**src/rtl/boot_run_ctrl_pkg.sv**
```systemverilog
// Shared state encoding and word geometry for boot_run_ctrl and its dump packer.
package boot_run_pkg;

  localparam int BYTES_PER_WORD = 4;

  typedef enum logic [2:0] {
    ST_IDLE,
    ST_LOAD,
    ST_RST_HOLD,
    ST_RUN,
    ST_DUMP_RD,
    ST_DUMP_OUT,
    ST_DONE
  } state_e;

  function automatic logic is_busy(state_e s);
    return !(s == ST_IDLE || s == ST_DONE);
  endfunction

endpackage

```
**src/rtl/boot_run_ctrl_if.sv**
```systemverilog
// Load stream, memory port and dump stream of boot_run_ctrl.
// The master modport is the controller side.
interface boot_run_ctrl_if #(
  parameter int ADDR_W = 6
) ();

  logic              ld_valid;
  logic [7:0]        ld_data;
  logic              ld_ready;

  logic [ADDR_W-1:0] mem_addr;
  logic [7:0]        mem_wdata;
  logic              mem_we;
  logic              mem_re;
  logic [7:0]        mem_rdata;

  logic              dump_valid;
  logic [31:0]       dump_data;
  logic [ADDR_W-1:0] dump_addr;
  logic              dump_ready;

  modport master (
    input  ld_valid, ld_data, mem_rdata, dump_ready,
    output ld_ready, mem_addr, mem_wdata, mem_we, mem_re,
           dump_valid, dump_data, dump_addr
  );

  modport slave (
    output ld_valid, ld_data, mem_rdata, dump_ready,
    input  ld_ready, mem_addr, mem_wdata, mem_we, mem_re,
           dump_valid, dump_data, dump_addr
  );

endinterface

```
**src/rtl/boot_run_ctrl_dump_word_pack.sv**
```systemverilog
// Assembles one big-endian dump word from four byte reads that return
// one cycle after each mem_re pulse.
module dump_word_pack
  import boot_run_pkg::*;
(
  input  logic                        clk,
  input  logic                        reset,
  input  logic                        rd_issued_i,
  input  logic [7:0]                  rdata_i,
  output logic [8*BYTES_PER_WORD-1:0] word_o
);

  localparam int WORD_W = 8 * BYTES_PER_WORD;

  logic              rd_pending_q;
  logic [WORD_W-1:0] word_q;

  // NOTE: sequential state is written with <= so every register samples
  // pre-edge values; blocking here would create order-dependent races.
  // The assembly register is cleared on reset so an abandoned dump never
  // leaves a stale partial word on dump_data.
  always_ff @(posedge clk) begin
    if (reset) begin
      rd_pending_q <= 1'b0;
      word_q       <= '0;
    end else begin
      rd_pending_q <= rd_issued_i;
      if (rd_pending_q) word_q <= {word_q[WORD_W-9:0], rdata_i};
    end
  end

  assign word_o = word_q;

endmodule

```
**src/rtl/boot_run_ctrl.sv**
```systemverilog
// Loads a memory image, holds the CPU in reset, runs it for a cycle budget,
// then dumps memory as 32-bit words. Optional: BOOT_RUN_EARLY_HALT_EN adds cpu_halt.
module boot_run_ctrl
  import boot_run_pkg::*;
#(
  parameter int DEPTH      = 56,
  parameter int ADDR_W     = 6,
  parameter int RUN_W      = 16,
  parameter int RST_CYCLES = 4
) (
  input  logic             clk,
  input  logic             reset,
  input  logic             start,
  input  logic [RUN_W-1:0] run_cycles,
`ifdef BOOT_RUN_EARLY_HALT_EN
  input  logic             cpu_halt,
`endif
  output logic             cpu_reset,
  output logic             cpu_clk_en,
  output logic             busy,
  output logic             done,
  output logic [RUN_W-1:0] cycle_count,
  boot_run_ctrl_if.master  bus
);

  localparam logic [ADDR_W-1:0] LAST_BYTE = ADDR_W'(DEPTH - 1);
  localparam logic [ADDR_W-1:0] LAST_WORD = ADDR_W'(DEPTH - BYTES_PER_WORD);
  localparam int                HOLD_W    = (RST_CYCLES > 1) ? $clog2(RST_CYCLES) : 1;
  localparam logic [HOLD_W-1:0] HOLD_LAST = HOLD_W'(RST_CYCLES - 1);

  state_e            state_q, state_d;
  logic [ADDR_W-1:0] addr_q, addr_d;
  logic [RUN_W-1:0]  budget_q, budget_d;
  logic [RUN_W-1:0]  count_q, count_d, count_inc;
  logic [HOLD_W-1:0] hold_q, hold_d;
  logic [2:0]        rd_idx_q, rd_idx_d;
  logic              halt;
  logic [31:0]       word;

`ifdef BOOT_RUN_EARLY_HALT_EN
  assign halt = cpu_halt;
`else
  assign halt = 1'b0;
`endif

  // Saturating increment: the counter sticks at all-ones instead of wrapping.
  assign count_inc = (count_q == '1) ? count_q : count_q + RUN_W'(1);

  always_ff @(posedge clk) begin
    if (reset) begin
      state_q  <= ST_IDLE;
      addr_q   <= '0;
      budget_q <= '0;
      count_q  <= '0;
      hold_q   <= '0;
      rd_idx_q <= '0;
    end else begin
      state_q  <= state_d;
      addr_q   <= addr_d;
      budget_q <= budget_d;
      count_q  <= count_d;
      hold_q   <= hold_d;
      rd_idx_q <= rd_idx_d;
    end
  end

  // NOTE: every signal driven here gets a default first, so no path through
  // the case statement can leave it unassigned and infer a latch.
  always_comb begin
    state_d        = state_q;
    addr_d         = addr_q;
    budget_d       = budget_q;
    count_d        = count_q;
    hold_d         = hold_q;
    rd_idx_d       = rd_idx_q;
    bus.ld_ready   = 1'b0;
    bus.mem_we     = 1'b0;
    bus.mem_re     = 1'b0;
    bus.mem_addr   = addr_q;
    bus.mem_wdata  = bus.ld_data;
    bus.dump_valid = 1'b0;
    cpu_clk_en     = 1'b0;

    unique case (state_q)
      ST_IDLE, ST_DONE: begin
        if (start) begin
          state_d  = ST_LOAD;
          addr_d   = '0;
          budget_d = run_cycles;
          count_d  = '0;
        end
      end
      ST_LOAD: begin
        bus.ld_ready = 1'b1;
        if (bus.ld_valid) begin
          bus.mem_we = 1'b1;
          if (addr_q == LAST_BYTE) begin
            addr_d  = '0;
            hold_d  = '0;
            state_d = ST_RST_HOLD;
          end else begin
            addr_d = addr_q + ADDR_W'(1);
          end
        end
      end
      ST_RST_HOLD: begin
        if (hold_q == HOLD_LAST) begin
          rd_idx_d = '0;
          state_d  = (budget_q == '0) ? ST_DUMP_RD : ST_RUN;
        end else begin
          hold_d = hold_q + HOLD_W'(1);
        end
      end
      ST_RUN: begin
        cpu_clk_en = 1'b1;
        count_d    = count_inc;
        if (count_inc == budget_q || halt) begin
          addr_d   = '0;
          rd_idx_d = '0;
          state_d  = ST_DUMP_RD;
        end
      end
      ST_DUMP_RD: begin
        // Four reads on idx 0..3; idx 4 waits for the last byte to land.
        if (rd_idx_q < 3'(BYTES_PER_WORD)) begin
          bus.mem_re   = 1'b1;
          bus.mem_addr = addr_q + ADDR_W'(rd_idx_q);
          rd_idx_d     = rd_idx_q + 3'd1;
        end else begin
          state_d = ST_DUMP_OUT;
        end
      end
      ST_DUMP_OUT: begin
        bus.dump_valid = 1'b1;
        if (bus.dump_ready) begin
          rd_idx_d = '0;
          if (addr_q == LAST_WORD) begin
            state_d = ST_DONE;
          end else begin
            addr_d  = addr_q + ADDR_W'(BYTES_PER_WORD);
            state_d = ST_DUMP_RD;
          end
        end
      end
      default: state_d = ST_IDLE;
    endcase
  end

  dump_word_pack u_pack (
    .clk         (clk),
    .reset       (reset),
    .rd_issued_i (bus.mem_re),
    .rdata_i     (bus.mem_rdata),
    .word_o      (word)
  );

  assign bus.dump_data = word;
  assign bus.dump_addr = addr_q;
  assign cpu_reset     = (state_q != ST_RUN);
  assign busy          = is_busy(state_q);
  assign done          = (state_q == ST_DONE);
  assign cycle_count   = count_q;

endmodule

```
**src/flat_wrapper.sv**
```systemverilog
// flat-port wrapper written by rule: the top's interface ports become plain ports
module boot_run_ctrl_flat import boot_run_pkg::*;
#(
  parameter int DEPTH      = 56,
  parameter int ADDR_W     = 6,
  parameter int RUN_W      = 16,
  parameter int RST_CYCLES = 4
)
  (clk, reset, start, run_cycles, cpu_reset, cpu_clk_en, busy, done, cycle_count, bus_ld_valid, bus_ld_data, bus_mem_rdata, bus_dump_ready, bus_ld_ready, bus_mem_addr, bus_mem_wdata, bus_mem_we, bus_mem_re, bus_dump_valid, bus_dump_data, bus_dump_addr);
  boot_run_ctrl_if #(.ADDR_W(ADDR_W)) bus_i ();
  input  logic clk;
  input  logic reset;
  input  logic start;
  input  logic [RUN_W-1:0] run_cycles;
  output logic cpu_reset;
  output logic cpu_clk_en;
  output logic busy;
  output logic done;
  output logic [RUN_W-1:0] cycle_count;
  input wire logic [$bits(bus_i.ld_valid)-1:0] bus_ld_valid;
  input wire logic [$bits(bus_i.ld_data)-1:0] bus_ld_data;
  input wire logic [$bits(bus_i.mem_rdata)-1:0] bus_mem_rdata;
  input wire logic [$bits(bus_i.dump_ready)-1:0] bus_dump_ready;
  output wire logic [$bits(bus_i.ld_ready)-1:0] bus_ld_ready;
  output wire logic [$bits(bus_i.mem_addr)-1:0] bus_mem_addr;
  output wire logic [$bits(bus_i.mem_wdata)-1:0] bus_mem_wdata;
  output wire logic [$bits(bus_i.mem_we)-1:0] bus_mem_we;
  output wire logic [$bits(bus_i.mem_re)-1:0] bus_mem_re;
  output wire logic [$bits(bus_i.dump_valid)-1:0] bus_dump_valid;
  output wire logic [$bits(bus_i.dump_data)-1:0] bus_dump_data;
  output wire logic [$bits(bus_i.dump_addr)-1:0] bus_dump_addr;
  assign bus_i.ld_valid = bus_ld_valid;
  assign bus_i.ld_data = bus_ld_data;
  assign bus_i.mem_rdata = bus_mem_rdata;
  assign bus_i.dump_ready = bus_dump_ready;
  assign bus_ld_ready = bus_i.ld_ready;
  assign bus_mem_addr = bus_i.mem_addr;
  assign bus_mem_wdata = bus_i.mem_wdata;
  assign bus_mem_we = bus_i.mem_we;
  assign bus_mem_re = bus_i.mem_re;
  assign bus_dump_valid = bus_i.dump_valid;
  assign bus_dump_data = bus_i.dump_data;
  assign bus_dump_addr = bus_i.dump_addr;
  boot_run_ctrl #(.DEPTH(DEPTH), .ADDR_W(ADDR_W), .RUN_W(RUN_W), .RST_CYCLES(RST_CYCLES)) u_core (.clk(clk), .reset(reset), .start(start), .run_cycles(run_cycles), .cpu_reset(cpu_reset), .cpu_clk_en(cpu_clk_en), .busy(busy), .done(done), .cycle_count(cycle_count), .bus(bus_i));
endmodule
```
**config.mk**
```make
export PLATFORM = ihp-sg13g2
export DESIGN_NAME = boot_run_ctrl_flat
export DESIGN_NICKNAME = d
export VERILOG_FILES = /design/src/rtl/boot_run_ctrl_pkg.sv /design/src/rtl/boot_run_ctrl_if.sv /design/src/rtl/boot_run_ctrl_dump_word_pack.sv /design/src/rtl/boot_run_ctrl.sv /design/src/flat_wrapper.sv
export SDC_FILE = /design/constraint.sdc
export NUM_CORES = 1
export LEC_CHECK = 0
export BUFFER_PORTS_ARGS = -buffer_cell sg13g2_buf_2
export CAP_MARGIN = 30
export CORE_UTILIZATION = 50
export DETAILED_ROUTE_END_ITERATION = 10
export PLACE_DENSITY_LB_ADDON = 0.25
export SETUP_SLACK_MARGIN = 0.3
export SLEW_MARGIN = 20
export SYNTH_ARGS = -nofsm -noshare
export SYNTH_HDL_FRONTEND = slang
export SYNTH_SLANG_ARGS = --single-unit
```
**constraint.sdc**
```tcl
create_clock -name clk -period 2.3 [get_ports clk]
set_clock_uncertainty 0.2 [all_clocks]
set_input_delay 0.46 -clock clk [delete_from_list [all_inputs] [get_ports clk]]
set_output_delay 0.46 -clock clk [all_outputs]
set_load 0.005 [all_outputs]
```
==> results of run 1 <==
## layout make-up
class	instances	area [um^2]
repair buffers	180	1510
flip-flops and latches	79	3890
inverters	22	127
multi-input cells	456	4440
clock inverters	1	5.44
tie cells	79	573
fillers	983	6810
clock buffers	31	494
## what timing repair did
| action | 4_1_cts | 5_1_grt |
|---|---|---|
| endpoints found under the setup margin | 18 | 17 |
| pin swaps | 12 | 6 |
| gates resized for setup | 19 | 9 |
| setup buffers | 23 | 4 |
## metal layers
metal | up-vias | wire [um] | part of all wire, % | global-route usage, %
Metal5 | - | 22 | 0.11 | 0
Metal1 | 2534 | - | - | -
Metal2 | 2159 | 10000 | 52 | 22.5
Metal4 | 2 | 664 | 3.4 | 0.141
Metal3 | 125 | 8730 | 45 | 14.7
## per-stage QoR
stage / setup WS [ns] / utilization [%] / hold slack [ns]
global placement: 0.0910 / 57.4 / 0.0906
finish: 0.213 / 61.9 / 0.0724
floorplan: 0.303 / - / 0.0911
global route: 0.0738 / 61.9 / 0.0425
detailed placement: 0.0135 / 57.4 / 0.0946
CTS: 0.260 / 61.5 / 0.0645
## synthesized netlist by cell type (all sizes together)
| library cell | instances |
|---|---|
| and2 | 12 |
| nor3 | 14 |
| or4 | 4 |
| a21oi | 79 |
| xor2 | 9 |
| nand4 | 11 |
| or3 | 3 |
| nand2b | 50 |
| mux2 | 6 |
| a22oi | 17 |
| nand3 | 15 |
| buf | 74 |
| nand3b | 5 |
| nand2 | 97 |
| nor4 | 12 |
| nor2b | 6 |
| or2 | 4 |
| o21ai | 41 |
| a221oi | 4 |
| and4 | 9 |
| dfrbpq | 79 |
| tiehi | 1 |
| xnor2 | 13 |
| and3 | 3 |
| inv | 22 |
| a21o | 9 |
| nor2 | 33 |
## power by group
part	internal [mW]	switching, mW
Combinational	0.338	0.507
Clock	0.594	0.400
Sequential	1.98	0.0838
Total	2.92	0.991
## worst max path at each step
stage,end,slack [ns]
after floorplan,u_core.bus.dump_addr[2],0.30
after global placement,u_core.bus.dump_addr[2],0.09
after detailed placement,u_core.bus.dump_addr[2],0.01
after CTS,u_core.bus.dump_addr[5],0.26
after global routing,u_core.bus.dump_addr[5],0.07
final,u_core.bus.dump_addr[5],0.21
## state kept, by name, indices dropped and copies added, names as in the netlist
| name | cells |
|---|---|
| u_core.budget_q | 16 |
| u_core.bus.dump_addr | 6 |
| u_core.cycle_count | 16 |
| u_core.hold_q | 2 |
| u_core.rd_idx_q | 3 |
| u_core.state_q | 3 |
| u_core.u_pack.rd_pending_q | 1 |
| u_core.u_pack.word_o | 32 |
## cells by family after synthesis
kind of cell	after synthesis	synth area share (%)
buffers and inverters	96	10.3
other	1	0.0790
muxes	6	1.24
AOI/OAI and AO/OA	150	15.8
DFF	79	42.1
and+or+nand+nor	278	27.0
xor gates and xnor gates	22	3.47
==> results.py, run 1 <==
metrics = {
    "outcome": {
        "status": "complete, but fails checks",
        "violations": "fanout limit",
    },
    "placement": {
        "place_congestion": 0.526,
        "portBuffers": 96,
        "dpl_cell_area_um2": 10200,
        "post-dp-hpwl_mm": 15.0,
        "dp.cells": 789,
    },
    "final_layout": {
        "instances_no_fill": 848,
        "nNetsFinal": 872,
        "final_cell_mix": "buf_2 (107), nand2_1 (91), buf_1 (86), tiehi (79), a21oi_1 (76)",
        "diodes": 0,
        "layout_commonest_cell": "buf_2",
        "drive_gt1_share_pct": 19.5,
        "final_area_um2": 11000,
        "syn_to_final_growth_pct": 20.1,
    },
    "timing": {
        "fin_tns_setup_ns": 0,
        "slew_violations": 0,
        "finalSetupViolCount": 0,
        "rsz0062_at_grt": "true",
        "max_freq_mhz": 479,
        "drv_fanout": 1,
        "final.min_clock_period_ns": 2.09,
        "worstMarginPinSlew_ns": 0.286,
        "hold_violations": 0,
        "period_share_pct": 90.8,
        "slew_headroom_pct": 88.6,
    },
    "synth": {
        "ys_ff_latch": 79,
        "synthesis.instances": 632,
        "synth.avg_cell_area_um2": 14.5,
        "synth_top_cell_area_share_pct": 42.1,
        "syn-cell-area_um2": 9190,
        "synth_area_leader_cell": "dfrbpq_1",
        "synth_warnings": 1,
        "synth_cell_types": 35,
        "yosysSeqAreaShare_pct": 42.1,
        "synth_area_leaders": "dfrbpq_1 (42%), a21oi_1 (7.7%), nand2_1 (7.5%)",
    },
    "clock_network": {
        "cts_tree": "done",
        "clkTransAtPathRegs_ns": 0.04,
        "clockRootBuffer": "buf_4",
        "clock_sinks": 79,
        "insertion_delay_ns": 0.34,
        "cts.hold.buffers_added": 0,
        "cts_buffer_depth": 2,
        "htree_levels": 4,
        "cts_buffers": 17,
    },
    "setup_path": {
        "cp_max_fo": 7,
        "cp.arrival_ns": 2.10,
        "crit_buf_inv": 2,
        "r2r_start": "u_core.cycle_count[0]",
        "crit_family": "simple AND/OR/NAND/NOR gates",
        "setup.worst_path.class": "register to register",
        "worstReg2RegEnd": "u_core.bus.dump_addr[5]",
        "start_kind": "register",
        "crit_cells": 12,
        "cp.required_ns": 2.31,
        "worstSetupStartpoint": "u_core.cycle_count[0]",
        "slowest_delay_ns": 0.22,
        "r2r_slack_ns": 0.21,
        "cp_cell_sequence": "buf_2 -> nand2_2 -> xor2_1 -> xor2_1 -> nand3b_1 -> nand3_1 -> and4_1 -> and4_1 -> o21ai_1 -> buf_2 -> or3_1 -> a21oi_2",
        "ff2ff_path_depth": 12,
        "cpMaxStageDelayCell": "dfrbpq_2",
        "endpoint_kind": "register",
    },
    "pwr": {
        "total_power_mw": 3.91,
        "power.density_nw_per_um2": 354,
        "ir_drop_mv": 8.62,
        "p_leak_nw": 473,
    },
    "grt": {
        "gr-usage-all-layers_pct": 9.14,
        "grt_pass1_wl_mm": 30.5,
        "grt-ovfl-total": 0,
        "antenna_found_initial": 0,
        "first_global_vias": 4839,
        "grt_max_degree": 17,
    },
    "drt": {
        "viasPerCell": 5.68,
        "wl_per_cell_um": 23.0,
        "drtIter0Drc": 343,
        "num_vias": 4820,
        "firstDrtPassIters": 4,
        "ant_nets": 0,
        "routed_wl_mm": 19.5,
        "drc": 0,
    },
    "floorplanning": {
        "start_util_pct": 51.5,
        "n_tap_cell": 0,
        "die_area_um2": 29100,
        "die_w_um": 171,
        "core_area_um2": 17800,
        "dieHeight_um": 171,
        "row_count": 35,
        "io-pin-count": 113,
    },
    "worst_hold_path": {
        "hold_class": "input port to register",
        "min-delay-start": "reset",
        "hold_depth": 2,
        "hold_end": "u_core.u_pack.word_o[25]",
    },
    "job": {
        "maxCapViolCount": 0,
    },
}
Power figures use the tool's default switching activity.
==> run 2: changes to the inputs <==
Settings changed: CORE_UTILIZATION 50 to 57, PLACE_DENSITY from default to 0.91, PLACE_DENSITY_LB_ADDON 0.25 to default.
==> results.py, run 2 (synthesis results as in run 1) <==
metrics = {
    "final_layout": {
        "diodes": 0,
        "layout_commonest_cell": "buf_2",
        "drive_gt1_share_pct": 20.9,
        "nFillCells": 723,
        "final_area_um2": 11200,
        "syn_to_final_growth_pct": 22.0,
        "final_cell_mix": "buf_2 (107), buf_1 (96), nand2_1 (89), tiehi (79), a21oi_1 (74)",
        "largest_reg_flops": 32,
        "nNetsFinal": 885,
    },
    "setup_path": {
        "cp.required_ns": 2.31,
        "cp_cell_sequence": "and4_2 -> and4_2 -> buf_8 -> nand2_1 -> o21ai_1 -> and4_1 -> and4_1 -> o21ai_1 -> buf_2 -> or3_1 -> a21oi_2",
        "cpMaxStageDelayCell": "and4_2",
        "setup.worst_path.class": "register to register",
        "cp.arrival_ns": 2.18,
        "endpoint_kind": "register",
        "start_kind": "register",
        "cp_max_fo": 6,
        "crit_family": "simple AND/OR/NAND/NOR gates",
        "slowest_delay_ns": 0.28,
        "crit_buf_inv": 2,
    },
    "drt": {
        "viasPerCell": 6.21,
        "num_vias": 5350,
        "firstDrtPassIters": 4,
        "routed_wl_mm": 21.7,
        "drtIter0Drc": 622,
        "ant_nets": 0,
        "metal2Wirelength_mm": 11.0,
        "top_layer_used": "Metal5",
        "wl_per_cell_um": 25.2,
        "drc": 0,
        "metal3_length_mm": 8.55,
        "wl_metal4_mm": 2.08,
    },
    "floorplanning": {
        "start_util_pct": 58.1,
        "row_count": 33,
        "n_tap_cell": 0,
        "core_area_um2": 15800,
        "dieHeight_um": 162,
        "io-pin-count": 113,
        "die_w_um": 162,
        "die_area_um2": 26200,
    },
    "grt": {
        "grt_pass1_wl_mm": 32.5,
        "first_global_vias": 5014,
        "grt_max_degree": 17,
        "antenna_found_initial": 0,
        "grt-ovfl-total": 0,
        "gr-usage-all-layers_pct": 10.6,
    },
    "timing": {
        "setup_ws_ns": 0.131,
        "drv_fanout": 1,
        "hold_violations": 0,
        "rsz0062_at_grt": "true",
        "finalSetupViolCount": 0,
        "whs_ns": 0.0587,
        "final.min_clock_period_ns": 2.17,
        "fin_tns_setup_ns": 0,
        "slew_headroom_pct": 88.5,
        "max_freq_mhz": 461,
        "slew_violations": 0,
        "period_share_pct": 94.3,
        "worstMarginPinSlew_ns": 0.290,
    },
    "clock_network": {
        "clkTransAtPathRegs_ns": 0.04,
        "clock_sinks": 79,
        "cts_buffers": 17,
        "cts.hold.buffers_added": 0,
        "htree_levels": 4,
        "cts_buffer_depth": 2,
        "insertion_delay_ns": 0.34,
        "cts_tree": "done",
        "clockRootBuffer": "buf_4",
    },
    "outcome": {
        "status": "complete, but fails checks",
        "violations": "fanout limit",
    },
    "placement": {
        "detailedPlace.worstSlack_ns": 0.0271,
        "post-dp-hpwl_mm": 15.4,
        "place_congestion": 0.516,
        "dpl_cell_area_um2": 10200,
        "portBuffers": 96,
    },
    "worst_hold_path": {
        "hold_class": "input port to register",
    },
    "pwr": {
        "total_power_mw": 3.96,
        "p_leak_nw": 355,
        "power.density_nw_per_um2": 353,
        "ir_drop_mv": 14.1,
    },
    "job": {
        "maxCapViolCount": 0,
    },
}
-- run 2: layout make-up --
type	instances	area (um^2)	area share (%)
clock inverters	1	5.44	0.0486
repair buffers	193	1640	14.6
inverters	22	129	1.15
flip-flops and latches	79	3900	34.8
multi-input cells	456	4470	39.9
tie cells	79	573	5.11
clock buffers	31	494	4.40
-- run 2: layer usage --
| layer | vias up | global-route usage, % |
|---|---|---|
| Metal1 | 2557 | - |
| Metal2 | 2413 | 28.7 |
| Metal3 | 367 | 15.0 |
| Metal4 | 13 | 0.500 |
| Metal5 | - | 0 |
-- run 2: report_power, final --
| group | internal (mW) | switching (mW) |
|---|---|---|
| Combinational | 0.349 | 0.556 |
| Clock | 0.594 | 0.385 |
| Sequential | 1.99 | 0.0855 |
-- run 2: final timing paths --
kind | from | to | slack [ns] | depth (start not counted)
worst max register to register | u_core.cycle_count[3] | u_core.bus.dump_addr[5] | 0.13 | 11
worst max-delay path | u_core.cycle_count[3] | u_core.bus.dump_addr[5] | 0.13 | 11
worst min-delay path | reset | u_core.u_pack.word_o[26] | 0.06 | 2
worst min register to register | u_core.u_pack.word_o[28] | u_core.u_pack.word_o[28] | 0.11 | 2
-- run 2: repair_timing --
action                     in CTS  in global routing
gates resized for setup        22                 26
setup buffers                  23                 20
setup endpoints to repair      18                 16
cloned                          0                  0
pin swaps                      17                 24
-- run 2: stage by stage --
stage                     utilization [%]  std cells
after global placement               64.7        786
after CTS                            69.4        841
final                                70.9        861
after floorplan                         -        710
after global routing                 70.9        861
after detailed placement             64.7        786
==> run 3: changes to the inputs <==
Settings changed: RECOVER_POWER from default to 25.
==> results.py, run 3 (synthesis results as in run 1) <==
metrics = {
    "setup_path": {
        "worstSetupStartpoint": "u_core.cycle_count[3]",
        "r2r_start": "u_core.cycle_count[3]",
        "cp_max_fo": 6,
        "cp.arrival_ns": 2.18,
        "ff2ff_path_depth": 11,
        "worstReg2RegEnd": "u_core.bus.dump_addr[5]",
        "setup.worst_path.class": "register to register",
        "r2r_slack_ns": 0.13,
        "cp.required_ns": 2.31,
        "endpoint_kind": "register",
        "start_kind": "register",
    },
    "final_layout": {
        "multi_input_area_um2": 4460,
        "diodes": 0,
        "layout_commonest_cell": "buf_2",
        "final_cell_mix": "buf_2 (102), buf_1 (101), nand2_1 (90), tiehi (79), a21oi_1 (74)",
        "syn_to_final_growth_pct": 21.8,
        "nNetsFinal": 885,
        "largest_reg_flops": 32,
        "nFillCells": 726,
        "instances_no_fill": 861,
        "regArea_um2": 3900,
        "drive_gt1_share_pct": 20.2,
    },
    "drt": {
        "wl_metal4_mm": 1.98,
        "drtIter0Drc": 595,
        "metal2Wirelength_mm": 11.1,
        "firstDrtPassIters": 5,
        "wl_per_cell_um": 25.2,
        "routed_wl_mm": 21.7,
        "viasPerCell": 6.22,
        "metal3_length_mm": 8.61,
        "num_vias": 5354,
        "drc": 0,
        "ant_nets": 0,
    },
    "grt": {
        "antenna_found_initial": 0,
        "grt_pass1_wl_mm": 32.5,
        "first_global_vias": 5014,
        "grt_max_degree": 17,
        "gr-usage-all-layers_pct": 10.6,
        "grt-ovfl-total": 0,
    },
    "timing": {
        "max_freq_mhz": 461,
        "rsz0062_at_grt": "true",
        "fin_tns_setup_ns": 0,
        "slew_headroom_pct": 88.3,
        "hold_violations": 0,
        "finalSetupViolCount": 0,
        "whs_ns": 0.0818,
        "setup_ws_ns": 0.131,
        "final.min_clock_period_ns": 2.17,
        "drv_fanout": 1,
        "worstMarginPinSlew_ns": 0.293,
        "slew_violations": 0,
        "period_share_pct": 94.3,
    },
    "placement": {
        "place_congestion": 0.516,
        "post-dp-hpwl_mm": 15.4,
        "detailedPlace.worstSlack_ns": 0.0271,
        "portBuffers": 96,
        "dp.cells": 786,
    },
    "worst_hold_path": {
        "min-delay-start": "reset",
        "hold_class": "input port to register",
        "hold_depth": 2,
        "hold_end": "u_core.u_pack.word_o[26]",
    },
    "pwr": {
        "total_power_mw": 3.96,
        "ir_drop_mv": 14.2,
        "p_leak_nw": 355,
        "power.density_nw_per_um2": 354,
    },
    "floorplanning": {
        "die_area_um2": 26200,
        "die_w_um": 162,
        "io-pin-count": 113,
        "start_util_pct": 58.1,
        "core_area_um2": 15800,
        "dieHeight_um": 162,
        "row_count": 33,
        "n_tap_cell": 0,
    },
    "clock_network": {
        "clock_sinks": 79,
        "clockRootBuffer": "buf_4",
        "insertion_delay_ns": 0.34,
        "htree_levels": 4,
        "cts_buffers": 17,
        "clkTransAtPathRegs_ns": 0.04,
        "cts_buffer_depth": 2,
        "cts_tree": "done",
    },
    "job": {
        "maxCapViolCount": 0,
    },
    "outcome": {
        "status": "complete, but fails checks",
        "violations": "fanout limit",
    },
}
-- run 3: cell count changes in the layout (fill, tap and decap cells not counted) --
cell | previous run | this run
buf_1 | 96 | 101
nand2_1 | 89 | 90
buf_2 | 107 | 102
nand2_2 | 8 | 7
-- run 3: final cells by class --
cell class | count | share of cell area (%)
timing repair buffer | 193 | 14.6
inverter | 22 | 1.15
sequential | 79 | 34.8
tie | 79 | 5.12
multi-input combinational | 456 | 39.9
clock inverter | 1 | 0.0486
clock buffer | 31 | 4.41
-- run 3: metal layers --
metal   vias to the layer above  global-route usage [%]  part of all wire [%]
Metal5                        -                       0                  0.17
Metal4                        6                   0.500                   9.1
Metal3                      362                    15.0                    40
Metal2                     2429                    28.7                    51
Metal1                     2557                       -                     -
-- run 3: worst max-delay path, cell delays in order, from the launching register on --
cell,delay [ns]
dfrbpq_2,0.21
and4_2,0.23
and4_2,0.28
buf_8,0.11
nand2_1,0.08
o21ai_1,0.10
and4_1,0.20
and4_1,0.20
o21ai_1,0.10
buf_2,0.12
or3_1,0.15
a21oi_2,0.06
-- run 3: power breakdown --
group,internal [mW],switching (mW),total (mW)
combinational,0.349,0.559,0.908
clock,0.594,0.387,0.982
sequential,1.99,0.0859,2.07
total,2.93,1.03,3.96
-- run 3: worst max-delay path by stage --
stage	slack [ns]	to	depth (start not counted)
after floorplan	0.30	u_core.bus.dump_addr[2]	13
after global placement	0.12	u_core.bus.dump_addr[2]	11
after detailed placement	0.03	u_core.bus.dump_addr[5]	11
after CTS	0.27	u_core.bus.dump_addr[5]	12
after global routing	0.04	u_core.bus.dump_addr[5]	13
final	0.13	u_core.bus.dump_addr[5]	11
-- run 3: through the flow --
stage,instance area (um^2),util (%)
after CTS,11000,69.4
after detailed placement,10200,64.7
final,11200,70.8
after floorplan,9790,-
after global routing,11200,70.8
after global placement,10200,64.7
-- run 3: what timing repair did --
action,4_1_cts,5_1_grt
hold buffers,0,0
gates resized for setup,22,26
setup endpoints to repair,18,16
setup buffers,23,20
endpoints found under the hold margin,0,0
pin swaps,17,24
